==> src/rtl/pushbutton_conditioner_pkg.sv <==
// rtl/pushbutton_conditioner_pkg.sv - shared types and defaults for the push-button conditioner
package pushbutton_conditioner_pkg;

   // Per-channel debounce state: settled low, qualifying high, settled high, qualifying low
   typedef enum logic [1:0] {
      S_LOW,
      S_WAIT_HIGH,
      S_HIGH,
      S_WAIT_LOW
   } debounce_state_t;

   // 10 ms of stable samples at 50 MHz
   localparam int DEFAULT_DEBOUNCE_CYCLES = 500000;

endpackage

==> src/rtl/pushbutton_conditioner_if.sv <==
// rtl/pushbutton_conditioner_if.sv - raw pad inputs and conditioned button outputs
interface pushbutton_conditioner_if #(
   parameter int NUM_BUTTONS = 3
);

   logic [NUM_BUTTONS-1:0] push_button;
   logic [NUM_BUTTONS-1:0] level;
   logic [NUM_BUTTONS-1:0] rise;
   logic [NUM_BUTTONS-1:0] fall;
   logic                   any_level;
   logic                   any_rise;
   logic                   any_fall;

   // Drives the pads and observes the conditioned outputs
   modport master (
      output push_button,
      input  level,
      input  rise,
      input  fall,
      input  any_level,
      input  any_rise,
      input  any_fall
   );

   // The conditioner itself
   modport slave (
      input  push_button,
      output level,
      output rise,
      output fall,
      output any_level,
      output any_rise,
      output any_fall
   );

endinterface

==> src/rtl/pushbutton_conditioner_debounce_channel.sv <==
// rtl/pushbutton_conditioner_debounce_channel.sv - sync, polarity fix and debounce for one button
module pushbutton_conditioner_debounce_channel
   import pushbutton_conditioner_pkg::*;
#(
   parameter int DEBOUNCE_CYCLES = DEFAULT_DEBOUNCE_CYCLES,
   parameter bit ACTIVE_LOW      = 1'b0
) (
   input  logic clk,
   input  logic rst,
   input  logic pad,
   output logic level,
   output logic rise,
   output logic fall,
   output logic level_next
);

   localparam int             CW      = $clog2(DEBOUNCE_CYCLES + 1);
   localparam logic [CW-1:0]  CNT_ONE = CW'(1);
   localparam logic [CW-1:0]  CNT_ACC = CW'(DEBOUNCE_CYCLES - 1);
   // With a single required sample there is nothing to count, so accept straight away
   localparam bit             DIRECT  = (DEBOUNCE_CYCLES == 1);

   logic [1:0]      sync_q;
   logic            s;
   debounce_state_t state_q, state_d;
   logic [CW-1:0]   cnt_q, cnt_d;
   logic            level_q, level_d;
   logic            rise_q, rise_d;
   logic            fall_q, fall_d;

   // Two-flop synchroniser, reset to the idle pad value so reset never looks like a press
   always_ff @(posedge clk or posedge rst) begin
      if (rst) begin
         sync_q <= {2{ACTIVE_LOW}};
      end else begin
         sync_q <= {sync_q[0], pad};
      end
   end

   assign s = sync_q[1] ^ ACTIVE_LOW;

   // Debounce state, counter and registered outputs
   always_ff @(posedge clk or posedge rst) begin
      if (rst) begin
         state_q <= S_LOW;
         cnt_q   <= '0;
         level_q <= 1'b0;
         rise_q  <= 1'b0;
         fall_q  <= 1'b0;
      end else begin
         state_q <= state_d;
         cnt_q   <= cnt_d;
         level_q <= level_d;
         rise_q  <= rise_d;
         fall_q  <= fall_d;
      end
   end

   // Next state: a new level is accepted only after DEBOUNCE_CYCLES consecutive agreeing samples
   always_comb begin
      state_d = state_q;
      cnt_d   = cnt_q;
      level_d = level_q;
      rise_d  = 1'b0;
      fall_d  = 1'b0;
      case (state_q)
         S_LOW: begin
            if (s) begin
               if (DIRECT) begin
                  state_d = S_HIGH;
                  cnt_d   = '0;
                  level_d = 1'b1;
                  rise_d  = 1'b1;
               end else begin
                  state_d = S_WAIT_HIGH;
                  cnt_d   = CNT_ONE;
               end
            end
         end
         S_WAIT_HIGH: begin
            if (!s) begin
               state_d = S_LOW;
               cnt_d   = '0;
            end else if (cnt_q == CNT_ACC) begin
               state_d = S_HIGH;
               cnt_d   = '0;
               level_d = 1'b1;
               rise_d  = 1'b1;
            end else begin
               cnt_d = cnt_q + CNT_ONE;
            end
         end
         S_HIGH: begin
            if (!s) begin
               if (DIRECT) begin
                  state_d = S_LOW;
                  cnt_d   = '0;
                  level_d = 1'b0;
                  fall_d  = 1'b1;
               end else begin
                  state_d = S_WAIT_LOW;
                  cnt_d   = CNT_ONE;
               end
            end
         end
         S_WAIT_LOW: begin
            if (s) begin
               state_d = S_HIGH;
               cnt_d   = '0;
            end else if (cnt_q == CNT_ACC) begin
               state_d = S_LOW;
               cnt_d   = '0;
               level_d = 1'b0;
               fall_d  = 1'b1;
            end else begin
               cnt_d = cnt_q + CNT_ONE;
            end
         end
         default: begin
            state_d = S_LOW;
            cnt_d   = '0;
            level_d = 1'b0;
         end
      endcase
   end

   assign level      = level_q;
   assign rise       = rise_q;
   assign fall       = fall_q;
   assign level_next = level_d;

endmodule

==> src/rtl/pushbutton_conditioner.sv <==
// rtl/pushbutton_conditioner.sv - debounced level/edge outputs and any-button aggregates
module pushbutton_conditioner
   import pushbutton_conditioner_pkg::*;
#(
   parameter int NUM_BUTTONS     = 3,
   parameter int DEBOUNCE_CYCLES = DEFAULT_DEBOUNCE_CYCLES,
   parameter bit ACTIVE_LOW      = 1'b0
) (
   input  logic                   clk,
   input  logic                   rst,
   pushbutton_conditioner_if.slave bus
);

   logic [NUM_BUTTONS-1:0] level;
   logic [NUM_BUTTONS-1:0] rise;
   logic [NUM_BUTTONS-1:0] fall;
   logic [NUM_BUTTONS-1:0] level_next;
   logic                   any_next;
   logic                   any_level_q;
   logic                   any_rise_q;
   logic                   any_fall_q;

   for (genvar i = 0; i < NUM_BUTTONS; i++) begin : g_chan
      pushbutton_conditioner_debounce_channel #(
         .DEBOUNCE_CYCLES (DEBOUNCE_CYCLES),
         .ACTIVE_LOW      (ACTIVE_LOW)
      ) u_chan (
         .clk        (clk),
         .rst        (rst),
         .pad        (bus.push_button[i]),
         .level      (level[i]),
         .rise       (rise[i]),
         .fall       (fall[i]),
         .level_next (level_next[i])
      );
   end

   // Built from next-state levels so the aggregate lands in the same cycle as the per-button level
   assign any_next = |level_next;

   // Any-button level and its edges; a hand-over between buttons keeps any_next high and pulses nothing
   always_ff @(posedge clk or posedge rst) begin
      if (rst) begin
         any_level_q <= 1'b0;
         any_rise_q  <= 1'b0;
         any_fall_q  <= 1'b0;
      end else begin
         any_level_q <= any_next;
         any_rise_q  <= !any_level_q && any_next;
         any_fall_q  <= any_level_q && !any_next;
      end
   end

   assign bus.level     = level;
   assign bus.rise      = rise;
   assign bus.fall      = fall;
   assign bus.any_level = any_level_q;
   assign bus.any_rise  = any_rise_q;
   assign bus.any_fall  = any_fall_q;

endmodule

==> src/flat_wrapper.sv <==
// flat-port wrapper written by rule: the top's interface ports become plain ports
module pushbutton_conditioner_flat import pushbutton_conditioner_pkg::*;
#(
   parameter int NUM_BUTTONS     = 3,
   parameter int DEBOUNCE_CYCLES = DEFAULT_DEBOUNCE_CYCLES,
   parameter bit ACTIVE_LOW      = 1'b0
)
  (clk, rst, bus_push_button, bus_level, bus_rise, bus_fall, bus_any_level, bus_any_rise, bus_any_fall);
  pushbutton_conditioner_if #(.NUM_BUTTONS(NUM_BUTTONS)) bus_i ();
  input  logic clk;
  input  logic rst;
  input wire logic [$bits(bus_i.push_button)-1:0] bus_push_button;
  output wire logic [$bits(bus_i.level)-1:0] bus_level;
  output wire logic [$bits(bus_i.rise)-1:0] bus_rise;
  output wire logic [$bits(bus_i.fall)-1:0] bus_fall;
  output wire logic [$bits(bus_i.any_level)-1:0] bus_any_level;
  output wire logic [$bits(bus_i.any_rise)-1:0] bus_any_rise;
  output wire logic [$bits(bus_i.any_fall)-1:0] bus_any_fall;
  assign bus_i.push_button = bus_push_button;
  assign bus_level = bus_i.level;
  assign bus_rise = bus_i.rise;
  assign bus_fall = bus_i.fall;
  assign bus_any_level = bus_i.any_level;
  assign bus_any_rise = bus_i.any_rise;
  assign bus_any_fall = bus_i.any_fall;
  pushbutton_conditioner #(.NUM_BUTTONS(NUM_BUTTONS), .DEBOUNCE_CYCLES(DEBOUNCE_CYCLES), .ACTIVE_LOW(ACTIVE_LOW)) u_core (.clk(clk), .rst(rst), .bus(bus_i));
endmodule
==> config.mk <==
export PLATFORM = asap7
export DESIGN_NAME = pushbutton_conditioner_flat
export DESIGN_NICKNAME = d
export VERILOG_FILES = /design/src/rtl/pushbutton_conditioner_pkg.sv /design/src/rtl/pushbutton_conditioner_if.sv /design/src/rtl/pushbutton_conditioner_debounce_channel.sv /design/src/rtl/pushbutton_conditioner.sv /design/src/flat_wrapper.sv
export SDC_FILE = /design/constraint.sdc
export NUM_CORES = 1
export LEC_CHECK = 0
export ABC_AREA = 1
export BUFFER_PORTS_ARGS = -buffer_cell BUFx2_ASAP7_75t_R
export CAP_MARGIN = 20
export CELL_PAD_IN_SITES_DETAIL_PLACEMENT = 1
export CELL_PAD_IN_SITES_GLOBAL_PLACEMENT = 2
export CORE_ASPECT_RATIO = 1.75
export CORE_MARGIN = 2
export CORE_UTILIZATION = 39
export CORNER = BC
export DETAILED_ROUTE_END_ITERATION = 10
export GPL_TIMING_DRIVEN = 0
export PLACE_DENSITY_LB_ADDON = 0.1
export SETUP_SLACK_MARGIN = 30.0
export SLEW_MARGIN = 15
export SYNTH_ARGS = -nofsm -noshare
export SYNTH_HDL_FRONTEND = slang
export SYNTH_SLANG_ARGS = --single-unit
==> constraint.sdc <==
# times in ps, capacitances in fF
create_clock -name clk -period 190 [get_ports clk]
set_clock_uncertainty 10 [all_clocks]
set_input_delay 38 -clock clk [delete_from_list [all_inputs] [get_ports clk]]
set_output_delay 38 -clock clk [all_outputs]
set_load 2 [all_outputs]
==> load_flow_metrics.sql, run 1 <==
INSERT INTO impl_metrics (metric_group, metric, value, unit) VALUES
('grt', 'grt_pass1_vias', '5468', ''),
('place', 'port_buffers', '16', ''),
('synth', 'share_of_the_synthesized_area_in_compound_gates_ao_oa_aoi_oai', '9.48', '%'),
('floorplan', 'floorplan.io_pins', '17', ''),
('place', 'placed_area', '84.7', 'sq um'),
('synth', 'synth_largest_area_cell', 'DFFASRHQNx1_ASAP7_75t_R', ''),
('synth', 'synthFlopType', 'DFFASRHQNx1_ASAP7_75t_R', ''),
('cts', 'tritoncts.num_buffers', '9', ''),
('floorplan', 'core_area', '189', 'sq um'),
('drt', 'viasPerCell', '5.65', ''),
('power_and_ir_drop', 'intPower', '1.06', 'mW'),
('drt', 'routed_wl', '1650', 'um'),
('sta', 'rsz0062_at_grt', 'yes', ''),
('cts', 'clk_latency', '49', 'ps'),
('run', 'maxcap_viol_count', '0', ''),
('drt', 'routedWlPerCell', '1.79', 'um'),
('place', 'place_ws', '-50.1', 'ps'),
('synth', 'synthTopCellsByCount', 'INVx1_ASAP7_75t_R (90), DFFASRHQNx1_ASAP7_75t_R (81), NOR2x1_ASAP7_75t_R (55)', ''),
('sta', 'timing.final.crit_share', '110', '%'),
('grt', 'globalRouteTotalUtil', '6.32', '%'),
('cts', 'cts.sink_count', '81', ''),
('floorplan', 'rows', '67', ''),
('setup_path', 'timing.critical_path.arrival', '234', 'ps'),
('synth', 'synth_fa_ha_area_share', '0', '%'),
('sta', 'fin_setup_tns', '-574', 'ps'),
('grt', 'grt_pass1_wl', '2660', 'um'),
('place', 'detailed_place_hpwl', '1150', 'um'),
('sta', 'final_period_minus_worst_setup_slack', '209', 'ps'),
('synth', 'post_synth_instance_area', '74.9', 'sq um'),
('power_and_ir_drop', 'power_frac_seq', '28.3', '%'),
('synth', 'async_set_or_reset_flop_fraction_in_the_synthesized_netlist', '100', '%'),
('power_and_ir_drop', 'net-switching-power', '0.744', 'mW'),
('setup_path', 'crit_end_element', 'flop', ''),
('cts', 'tritoncts', 'built', ''),
('floorplan', 'design.die.area', '323', 'sq um'),
('power_and_ir_drop', 'clockPowerShare', '26.1', '%'),
('setup_path', 'crit_type', 'flop to flop', ''),
('setup_path', 'worst_ep_required_time', '215', 'ps'),
('finish', 'final_antenna_diode_count', '0', ''),
('status', 'failing_checks', 'setup timing', ''),
('min_path', 'min_path_type', 'input pin to async pin', ''),
('finish', 'nets', '787', ''),
('power_and_ir_drop', 'power.share.switching', '41.2', '%'),
('finish', 'final_cell_area', '103', 'sq um'),
('cts', 'clockRootBuffer', 'BUFx4_ASAP7_75t_R', ''),
('power_and_ir_drop', 'static-leakage-power', '63.5', 'nW'),
('power_and_ir_drop', 'vdd.ir_drop.worst', '9.78', 'mV'),
('synth', 'ys.warnings.count', '1', ''),
('sta', 'max_freq', '4.78', 'GHz'),
('power_and_ir_drop', 'p_comb_share', '45.6', '%'),
('drt', 'dr_wl_m4', '39', 'um'),
('finish', 'stdcell_count', '921', ''),
('synth', 'synth_cell_type_count', '40', ''),
('floorplan', 'die_y', '22.3', 'um'),
('status', 'outcome', 'finished with violations', ''),
('cts', 'ctsHtreeMaxLevel', '3', ''),
('sta', 'worst_slew_margin_rel', '74.7', '%'),
('sta', 'postLayoutSetupSlackWorst', '-19.1', 'ps'),
('grt', 'gr-total-overflow', '0', ''),
('power_and_ir_drop', 'power', '1.81', 'mW'),
('setup_path', 'start_kind', 'flop', ''),
('drt', 'routed-wl-m3', '1050', 'um'),
('synth', 'post_synth_and_or_nand_nor_area_fraction', '38.7', '%'),
('sta', 'setup_viol_count_final', '62', ''),
('place', 'dpl.cell_count', '767', ''),
('floorplan', 'initial_utilization', '39.7', '%'),
('synth', 'netlist_instances', '535', ''),
('synth', 'synthesis.area_per_instance', '0.140', 'sq um'),
('drt', 'drc', '0', ''),
('finish', 'fraction_of_layout_cells_with_a_size_suffix_above_1', '43.8', '%'),
('drt', 'wl_m2', '530', 'um');
per-layer routing:
metal,GRT usage [%],share of wire [%],vias to the layer above
M1,-,-,2085
M2,10.9,32,3008
M3,16.3,64,87
M4,0.921,2.4,25
M5,1.68,1.8,0
M6,0,0,0
M7,0,0,-
stage by stage:
| step | hold WS (ps) | utilization (%) |
|---|---|---|
| finish | 4.80 | 54.7 |
| floorplan | 18.0 | - |
| global route | 3.67 | 54.7 |
| detailed placement | 21.7 | 44.9 |
| global placement | 20.9 | 44.6 |
| CTS | 4.43 | 53.1 |
worst max-delay path: stages, from the launching register on:
cell and delay, ps:
DFFASRHQNx1_ASAP7_75t_R 54, AND2x2_ASAP7_75t_R 22, NAND2x1_ASAP7_75t_R 9, NOR2x1_ASAP7_75t_R 12, NAND2x2_ASAP7_75t_R 14, OAI22x1_ASAP7_75t_R 16
NAND2x2_ASAP7_75t_R 19, BUFx6f_ASAP7_75t_R 19, OAI21x1_ASAP7_75t_R 12, NOR2x2_ASAP7_75t_R 8
placed cells by master (no fill, tap or decap), types with 4 or more instances in the layout:
cell	instances
BUFx6f_ASAP7_75t_R	32
DFFASRHQNx1_ASAP7_75t_R	81
AND3x4_ASAP7_75t_R	15
AO21x1_ASAP7_75t_R	15
AND4x1_ASAP7_75t_R	8
AND3x2_ASAP7_75t_R	12
AND2x2_ASAP7_75t_R	21
NOR3x1_ASAP7_75t_R	18
AND2x4_ASAP7_75t_R	4
INVx3_ASAP7_75t_R	7
INVx1_ASAP7_75t_R	72
NAND3x1_ASAP7_75t_R	6
AND3x1_ASAP7_75t_R	20
AO22x2_ASAP7_75t_R	4
BUFx4_ASAP7_75t_R	9
BUFx3_ASAP7_75t_R	118
NOR2x1_ASAP7_75t_R	48
XOR2x2_ASAP7_75t_R	9
BUFx2_ASAP7_75t_R	15
OAI21x1_ASAP7_75t_R	14
INVx2_ASAP7_75t_R	24
NAND2x1_ASAP7_75t_R	39
NAND3x2_ASAP7_75t_R	4
NAND2x2_ASAP7_75t_R	29
OR4x1_ASAP7_75t_R	9
AOI21x1_ASAP7_75t_R	18
TIEHIx1_ASAP7_75t_R	81
NOR2x2_ASAP7_75t_R	18
kinds of logic after synthesis:
family	after synthesis
AND/OR/NAND/NOR	260
buffers and inverters	119
flip-flops	81
AO/OA/AOI/OAI	62
XOR/XNOR	12
other	1
repair_timing:
action                                  4_1_cts  5_1_grt
pin swaps                                    62       42
cloned                                        2        0
hold buffers                                 10        0
resized for setup                            93       21
hold endpoints to repair                     24        0
setup buffers                               104       22
endpoints found under the setup margin       86       86
path summary, 6_finish.rpt:
| check | from | to | slack [ps] | cells past startpoint |
|---|---|---|---|---|
| min | rst | u_core.g_chan[1].u_chan.cnt_q[0] | 5 | 3 |
| max reg2reg | u_core.g_chan[1].u_chan.cnt_q[5] | u_core.g_chan[1].u_chan.cnt_q[15] | -19 | 9 |
| max | u_core.g_chan[1].u_chan.cnt_q[5] | u_core.g_chan[1].u_chan.cnt_q[15] | -19 | 9 |
| max in group asynchronous | rst | u_core.g_chan[0].u_chan.cnt_q[16] | 84 | 5 |
| min reg2reg | u_core.g_chan[2].u_chan.sync_q[0] | u_core.g_chan[2].u_chan.sync_q[1] | 20 | 1 |
| min in group clk | bus_push_button[0] | u_core.g_chan[0].u_chan.sync_q[0] | 12 | 4 |
power groups by stage:
stage / Combinational, mW / Sequential, mW / Clock (mW)
global route: 0.859 / 0.513 / 0.499
detailed placement: 0.567 / 0.539 / 0
finish: 0.824 / 0.511 / 0.471
floorplan: 0.499 / 0.533 / 0
global placement: 0.556 / 0.538 / 0
CTS: 0.789 / 0.512 / 0.481
flip-flops by register name, summed over array words and instances, names as in the netlist:
signal	flops
u_core.g_chan.u_chan.state_q	6
u_core.g_chan.u_chan.level	3
u_core.bus.any_fall	1
u_core.g_chan.u_chan.sync_q	6
u_core.g_chan.u_chan.cnt_q	57
u_core.bus.any_rise	1
u_core.g_chan.u_chan.fall	3
u_core.g_chan.u_chan.rise	3
u_core.bus.any_level	1
final cells by class:
class                           count  area [sq um]
Inverter                          105          5.34
Multi-Input combinational cell    334          40.4
Fill cell                        1337          85.5
Tie cell                           81          3.54
Sequential cell                    81          30.7
Buffer                             14          1.41
Clock inverter                      3         0.233
Tap cell                          134          3.91
Clock buffer                       13          1.74
Timing Repair Buffer              156          15.8
Note: power is estimated with default switching activity, not from simulation.
==> run 2: changes to the inputs <==
--- a/config.mk
+++ b/config.mk
@@ -11,12 +11,13 @@
 export CELL_PAD_IN_SITES_DETAIL_PLACEMENT = 1
 export CELL_PAD_IN_SITES_GLOBAL_PLACEMENT = 2
 export CORE_ASPECT_RATIO = 1.75
-export CORE_MARGIN = 2
+export CORE_MARGIN = 1
 export CORE_UTILIZATION = 39
 export CORNER = BC
 export DETAILED_ROUTE_END_ITERATION = 10
 export GPL_TIMING_DRIVEN = 0
 export PLACE_DENSITY_LB_ADDON = 0.1
+export REMOVE_ABC_BUFFERS = 1
 export SETUP_SLACK_MARGIN = 30.0
 export SLEW_MARGIN = 15
 export SYNTH_ARGS = -nofsm -noshare
==> load_flow_metrics.sql, run 2 (synthesis gave the netlist of run 1 again) <==
INSERT INTO impl_metrics (metric_group, metric, value, unit) VALUES
('status', 'outcome', 'finished with violations', ''),
('status', 'failing_checks', 'setup timing', ''),
('finish', 'area_growth_synth_to_finish', '34.8', '%'),
('cts', 'tritoncts.num_buffers', '9', ''),
('setup_path', 'worst_r2r_path_depth', '10', ''),
('sta', 'max_freq', '4.76', 'GHz'),
('finish', 'nets', '772', ''),
('finish', 'max_flop_register', 'u_core.g_chan.u_chan.cnt_q', ''),
('finish', 'layout.core_utilization', '53.6', '%'),
('drt', 'firstDrtPassIters', '3', ''),
('drt', 'routedWlPerCell', '1.76', 'um'),
('sta', 'final_period_minus_worst_setup_slack', '210', 'ps'),
('drt', 'routed_wl', '1600', 'um'),
('drt', 'viasPerCell', '5.61', ''),
('drt', 'antenna_violating_nets_post_route', '0', ''),
('place', 'place_ws', '-56.9', 'ps'),
('setup_path', 'timing.critical_path.arrival', '235', 'ps'),
('drt', 'num_vias', '5083', ''),
('finish', 'layout.cells.most_common', 'BUFx3_ASAP7_75t_R', ''),
('cts', 'tritoncts', 'built', ''),
('floorplan', 'design.die.area', '254', 'sq um'),
('setup_path', 'crit_end_element', 'flop', ''),
('floorplan', 'die_y', '20.3', 'um'),
('cts', 'clockRootBuffer', 'BUFx4_ASAP7_75t_R', ''),
('setup_path', 'cp.depth', '10', ''),
('sta', 'tightestPinTransition', '85.6', 'ps'),
('grt', 'globalRouteTotalUtil', '8.20', '%'),
('finish', 'largest_reg_flops', '57', ''),
('cts', 'ctsHtreeMaxLevel', '3', ''),
('grt', 'grt_pass1_wl', '2600', 'um'),
('sta', 'finalHoldViolCount', '0', ''),
('sta', 'postLayoutSetupSlackWorst', '-20.2', 'ps'),
('cts', 'ctsLongestPathBuffers', '2', ''),
('setup_path', 'worst_ep_required_time', '215', 'ps'),
('finish', 'final_antenna_diode_count', '0', ''),
('floorplan', 'floorplan.io_pins', '17', ''),
('cts', 'cts_clk_pin_slew_worst_paths', '19', 'ps'),
('run', 'maxcap_viol_count', '0', ''),
('floorplan', 'rows', '67', ''),
('drt', 'drc', '0', ''),
('grt', 'gr-total-overflow', '0', ''),
('sta', 'setup_viol_count_final', '64', ''),
('power_and_ir_drop', 'power.density', '17500', 'nW/um^2'),
('setup_path', 'cpPeakStageDelay', '53', 'ps'),
('setup_path', 'slowest_stage', 'DFFASRHQNx1_ASAP7_75t_R', ''),
('grt', 'grt_pass1_vias', '5303', ''),
('setup_path', 'crit_type', 'flop to flop', ''),
('setup_path', 'cp_top_family', 'simple AND/OR/NAND/NOR gates', ''),
('place', 'detailed_place_hpwl', '1080', 'um'),
('finish', 'largest_registers', 'u_core.g_chan.u_chan.cnt_q x57, u_core.g_chan.u_chan.state_q x6, u_core.g_chan.u_chan.sync_q x6', ''),
('place', 'gpl.final_weighted_congestion', '0.518', ''),
('cts', 'clk_latency', '49', 'ps'),
('setup_path', 'critPathMaxFanout', '5', ''),
('drt', 'detailedRoute.firstIterationViolations', '41', ''),
('place', 'port_buffers', '16', ''),
('finish', 'fraction_of_layout_cells_with_a_size_suffix_above_1', '43.1', '%'),
('setup_path', 'critical_path_buf_inv_count', '3', ''),
('sta', 'rsz0062_at_grt', 'yes', ''),
('sta', 'worst_slew_margin_rel', '73.3', '%'),
('setup_path', 'worst_path_cell_trace', 'BUFx3 > INVx2 > AND3x1 > NAND2x1 > NOR2x2 > NAND2x2 > NOR2x2 > BUFx3 > AOI21x1 > NOR2x2', ''),
('setup_path', 'start_kind', 'flop', ''),
('floorplan', 'die_w', '12.5', 'um'),
('power_and_ir_drop', 'vdd.ir_drop.worst', '8.65', 'mV'),
('floorplan', 'initial_utilization', '39.7', '%'),
('min_path', 'min_path_type', 'input pin to async pin', ''),
('floorplan', 'core_area', '189', 'sq um'),
('sta', 'final_max_slew_viol_count', '0', ''),
('setup_path', 'critical_path.most_common_cell', 'NOR2x2_ASAP7_75t_R', ''),
('finish', 'final_cell_mix', 'BUFx3_ASAP7_75t_R (116), DFFASRHQNx1_ASAP7_75t_R (81), TIEHIx1_ASAP7_75t_R (81), INVx1_ASAP7_75t_R (71), NOR2x1_ASAP7_75t_R (45)', ''),
('sta', 'timing.final.crit_share', '111', '%'),
('grt', 'grt_max_degree', '37', ''),
('cts', 'cts.sink_count', '81', ''),
('power_and_ir_drop', 'static-leakage-power', '60.1', 'nW');
-- run 2: final cells by class --
class | instances | area, sq um
clock buffers | 14 | 1.49
clock inverters | 2 | 0.146
fillers | 1326 | 87.6
inverters | 105 | 5.32
multi-input cells | 334 | 40.7
flip-flops and latches | 81 | 30.7
well taps | 134 | 3.91
tie cells | 81 | 3.54
repair buffers | 155 | 15.2
-- run 2: metal layers --
| layer | vias up | GRT usage (%) | routed length, um |
|---|---|---|---|
| M6 | 0 | 0 | 0 |
| M1 | 2057 | - | - |
| M7 | - | 0 | 0 |
| M4 | 21 | 1.20 | 38 |
| M5 | 0 | 2.03 | 28 |
| M3 | 94 | 20.6 | 991 |
| M2 | 2911 | 15.0 | 537 |
-- run 2: tightest hold or removal path: cells and delay by family --
kind / cells / cell delay [ps]
buffers and inverters: 3 / 50
-- run 2: worst paths after layout --
check                                                   from                           endpoint  slack, ps
max reg2reg                 u_core.g_chan[1].u_chan.cnt_q[9]  u_core.g_chan[1].u_chan.cnt_q[16]        -20
max in group asynchronous                                rst   u_core.g_chan[2].u_chan.cnt_q[5]         73
min reg2reg                u_core.g_chan[1].u_chan.sync_q[0]  u_core.g_chan[1].u_chan.sync_q[1]         21
min in group clk                          bus_push_button[0]  u_core.g_chan[0].u_chan.sync_q[0]         12
max                         u_core.g_chan[1].u_chan.cnt_q[9]  u_core.g_chan[1].u_chan.cnt_q[16]        -20
min                                                      rst   u_core.g_chan[1].u_chan.cnt_q[2]          3
-- run 2: what timing repair did --
action | 4_1_cts | 5_1_grt
resized for setup | 85 | 24
hold buffers | 10 | 0
hold endpoints to repair | 24 | 0
cloned | 1 | 0
setup buffers | 107 | 19
pin swaps | 67 | 34
endpoints found under the setup margin | 87 | 87
-- run 2: stage by stage --
step	cell area [sq um]	std cells	setup TNS [ps]	power (mW)	hold slack, ps
6_report	101	906	-595	1.77	3.18
5_1_grt	101	906	-1028	1.83	3.53
4_1_cts	98.3	887	-642	1.72	3.06
3_5_place_dp	82.9	753	-2194	1.07	21.6
3_3_place_gp	82.2	751	-6967	1.06	20.9
2_1_floorplan	77.2	601	-1224	0.995	18.0
-- run 2: where the power goes --
| part | switching [mW] | internal (mW) | leakage (nW) |
|---|---|---|---|
| Clock | 0.227 | 0.186 | 1.22 |
| Combinational | 0.470 | 0.368 | 50.6 |
| Sequential | 0.0488 | 0.469 | 8.32 |
==> run 3: changes to the inputs <==
--- a/config.mk
+++ b/config.mk
@@ -16,7 +16,7 @@
 export CORNER = BC
 export DETAILED_ROUTE_END_ITERATION = 10
 export GPL_TIMING_DRIVEN = 0
-export PLACE_DENSITY_LB_ADDON = 0.1
+export PLACE_DENSITY_LB_ADDON = 0.2
 export REMOVE_ABC_BUFFERS = 1
 export SETUP_SLACK_MARGIN = 30.0
 export SLEW_MARGIN = 15
==> load_flow_metrics.sql, run 3 (synthesis gave the netlist of run 1 again) <==
INSERT INTO impl_metrics (metric_group, metric, value, unit) VALUES
('status', 'outcome', 'finished with violations', ''),
('status', 'failing_checks', 'setup timing', ''),
('sta', 'setup_viol_count_final', '53', ''),
('sta', 'max_freq', '4.79', 'GHz'),
('floorplan', 'design.die.area', '254', 'sq um'),
('sta', 'finalHoldViolCount', '0', ''),
('cts', 'ctsHtreeMaxLevel', '3', ''),
('sta', 'final_max_slew_viol_count', '0', ''),
('cts', 'cts.sink_count', '81', ''),
('cts', 'tritoncts', 'built', ''),
('setup_path', 'r2r_start', 'u_core.g_chan[1].u_chan.sync_q[1]', ''),
('drt', 'drc', '0', ''),
('sta', 'tightestPinTransition', '98.2', 'ps'),
('setup_path', 'critPathMaxFanout', '5', ''),
('power_and_ir_drop', 'power.density', '17600', 'nW/um^2'),
('grt', 'globalRouteTotalUtil', '7.81', '%'),
('drt', 'viasPerCell', '5.58', ''),
('power_and_ir_drop', 'power', '1.75', 'mW'),
('sta', 'fin_setup_tns', '-518', 'ps'),
('finish', 'area_growth_synth_to_finish', '33.2', '%'),
('cts', 'clockRootBuffer', 'BUFx4_ASAP7_75t_R', ''),
('floorplan', 'core_area', '189', 'sq um'),
('power_and_ir_drop', 'vdd.ir_drop.worst', '10.2', 'mV'),
('cts', 'tritoncts.num_buffers', '9', ''),
('sta', 'timing.final.crit_share', '110', '%'),
('grt', 'grt_max_degree', '34', ''),
('floorplan', 'floorplan.io_pins', '17', ''),
('finish', 'final_cell_mix', 'BUFx3_ASAP7_75t_R (109), DFFASRHQNx1_ASAP7_75t_R (81), TIEHIx1_ASAP7_75t_R (81), INVx1_ASAP7_75t_R (75), NOR2x1_ASAP7_75t_R (47)', ''),
('floorplan', 'die_y', '20.3', 'um'),
('finish', 'largest_reg_flops', '57', ''),
('finish', 'nets', '763', ''),
('finish', 'layout.core_utilization', '52.9', '%'),
('finish', 'final.fill_count', '1300', ''),
('cts', 'clk_latency', '50', 'ps'),
('finish', 'layout.cells.most_common', 'BUFx3_ASAP7_75t_R', ''),
('power_and_ir_drop', 'static-leakage-power', '58.4', 'nW'),
('drt', 'routed_wl', '1510', 'um'),
('run', 'maxcap_viol_count', '0', ''),
('grt', 'gr-total-overflow', '0', ''),
('drt', 'antenna_violating_nets_post_route', '0', ''),
('cts', 'ctsLongestPathBuffers', '2', ''),
('sta', 'worst_slew_margin_rel', '69.3', '%'),
('min_path', 'min_path_type', 'input pin to async pin', ''),
('drt', 'firstDrtPassIters', '4', ''),
('setup_path', 'r2r_setup_slack', '-19', 'ps'),
('place', 'detailed_place_hpwl', '1070', 'um'),
('place', 'port_buffers', '16', ''),
('sta', 'rsz0062_at_grt', 'yes', ''),
('setup_path', 'critical_path_launch_point', 'u_core.g_chan[1].u_chan.sync_q[1]', ''),
('grt', 'grt_pass1_vias', '5289', ''),
('place', 'gpl.final_weighted_congestion', '0.524', ''),
('setup_path', 'worst_ep_required_time', '215', 'ps'),
('drt', 'detailedRoute.firstIterationViolations', '72', ''),
('finish', 'max_flop_register', 'u_core.g_chan.u_chan.cnt_q', ''),
('setup_path', 'timing.critical_path.arrival', '234', 'ps'),
('floorplan', 'initial_utilization', '39.7', '%'),
('floorplan', 'die_w', '12.5', 'um'),
('grt', 'grt_pass1_wl', '2510', 'um'),
('sta', 'postLayoutSetupSlackWorst', '-18.8', 'ps'),
('finish', 'fraction_of_layout_cells_with_a_size_suffix_above_1', '41.2', '%'),
('setup_path', 'crit_end_element', 'flop', ''),
('setup_path', 'crit_type', 'flop to flop', ''),
('sta', 'final_period_minus_worst_setup_slack', '209', 'ps'),
('floorplan', 'rows', '67', ''),
('drt', 'num_vias', '5007', ''),
('finish', 'largest_registers', 'u_core.g_chan.u_chan.cnt_q x57, u_core.g_chan.u_chan.state_q x6, u_core.g_chan.u_chan.sync_q x6', ''),
('cts', 'cts_clk_pin_slew_worst_paths', '21', 'ps'),
('sta', 'final.hold.worst_slack', '1.84', 'ps'),
('setup_path', 'start_kind', 'flop', ''),
('drt', 'routedWlPerCell', '1.69', 'um'),
('finish', 'final_antenna_diode_count', '0', '');
[run 3: cell count changes in the layout (fill, tap and decap cells not counted), sizes merged]
cell	change
INV	+1
BUF	-10
[run 3: metrics by stage]
stage                     setup WS, ps  cells  area (sq um)
after detailed placement         -54.4    753          82.9
after global placement           -66.6    751          82.2
after global routing             -27.1    897          99.7
after floorplan                  -28.1    601          77.2
final                            -18.8    897          99.7
after CTS                        -22.0    875          97.0
[run 3: critical path: stages (launching register included)]
cell and delay, ps:
DFFASRHQNx1_ASAP7_75t_R 56, INVx2_ASAP7_75t_R 12, NAND2x2_ASAP7_75t_R 10, NAND3x2_ASAP7_75t_R 15, NAND2x2_ASAP7_75t_R 12, NOR2x2_ASAP7_75t_R 16
NAND2x2_ASAP7_75t_R 11, NOR2x2_ASAP7_75t_R 15, NAND2x2_ASAP7_75t_R 10, BUFx3_ASAP7_75t_R 15, AOI21x1_ASAP7_75t_R 8
[run 3: worst paths after layout]
path	to	cells past startpoint
setup reg to reg	u_core.g_chan[1].u_chan.cnt_q[17]	10
hold reg to reg	u_core.g_chan[1].u_chan.sync_q[1]	1
setup / recovery	u_core.g_chan[1].u_chan.cnt_q[17]	10
min in group clk	u_core.g_chan[1].u_chan.sync_q[0]	4
hold / removal	u_core.g_chan[1].u_chan.sync_q[1]	3
max in group asynchronous	u_core.g_chan[2].u_chan.cnt_q[1]	5
[run 3: where the power goes]
part / internal [mW] / leakage, nW / switching [mW] / total [mW]
combinational: 0.339 / 48.7 / 0.448 / 0.788
sequential: 0.468 / 8.32 / 0.0507 / 0.519
clock: 0.212 / 1.46 / 0.235 / 0.448
[run 3: routing by layer]
metal,wire [um],vias to the layer above,global-route usage (%)
M4,38,24,1.27
M5,26,0,2.06
M2,506,2853,14.4
M3,941,91,19.4
M1,-,2039,-
M7,0,-,0
M6,0,0,0
[run 3: area by class of cell]
cell class                 count  area, sq um  area share, %
tie                           81         3.54           3.55
multi-input combinational    334         40.3           40.4
inverter                     105         5.22           5.23
clock inverter                 3        0.262          0.263
tap                          134         3.91           3.92
clock buffer                  13         1.57           1.58
timing repair buffer         146         14.2           14.3
sequential                    81         30.7           30.8
[run 3: timing repair]
action                                  in CTS  in global routing
hold endpoints to repair                    27                  0
setup buffers                               96                 22
endpoints found under the setup margin      87                 87
resized for setup                           81                 14
pin swaps                                   66                 41
hold buffers                                10                  0
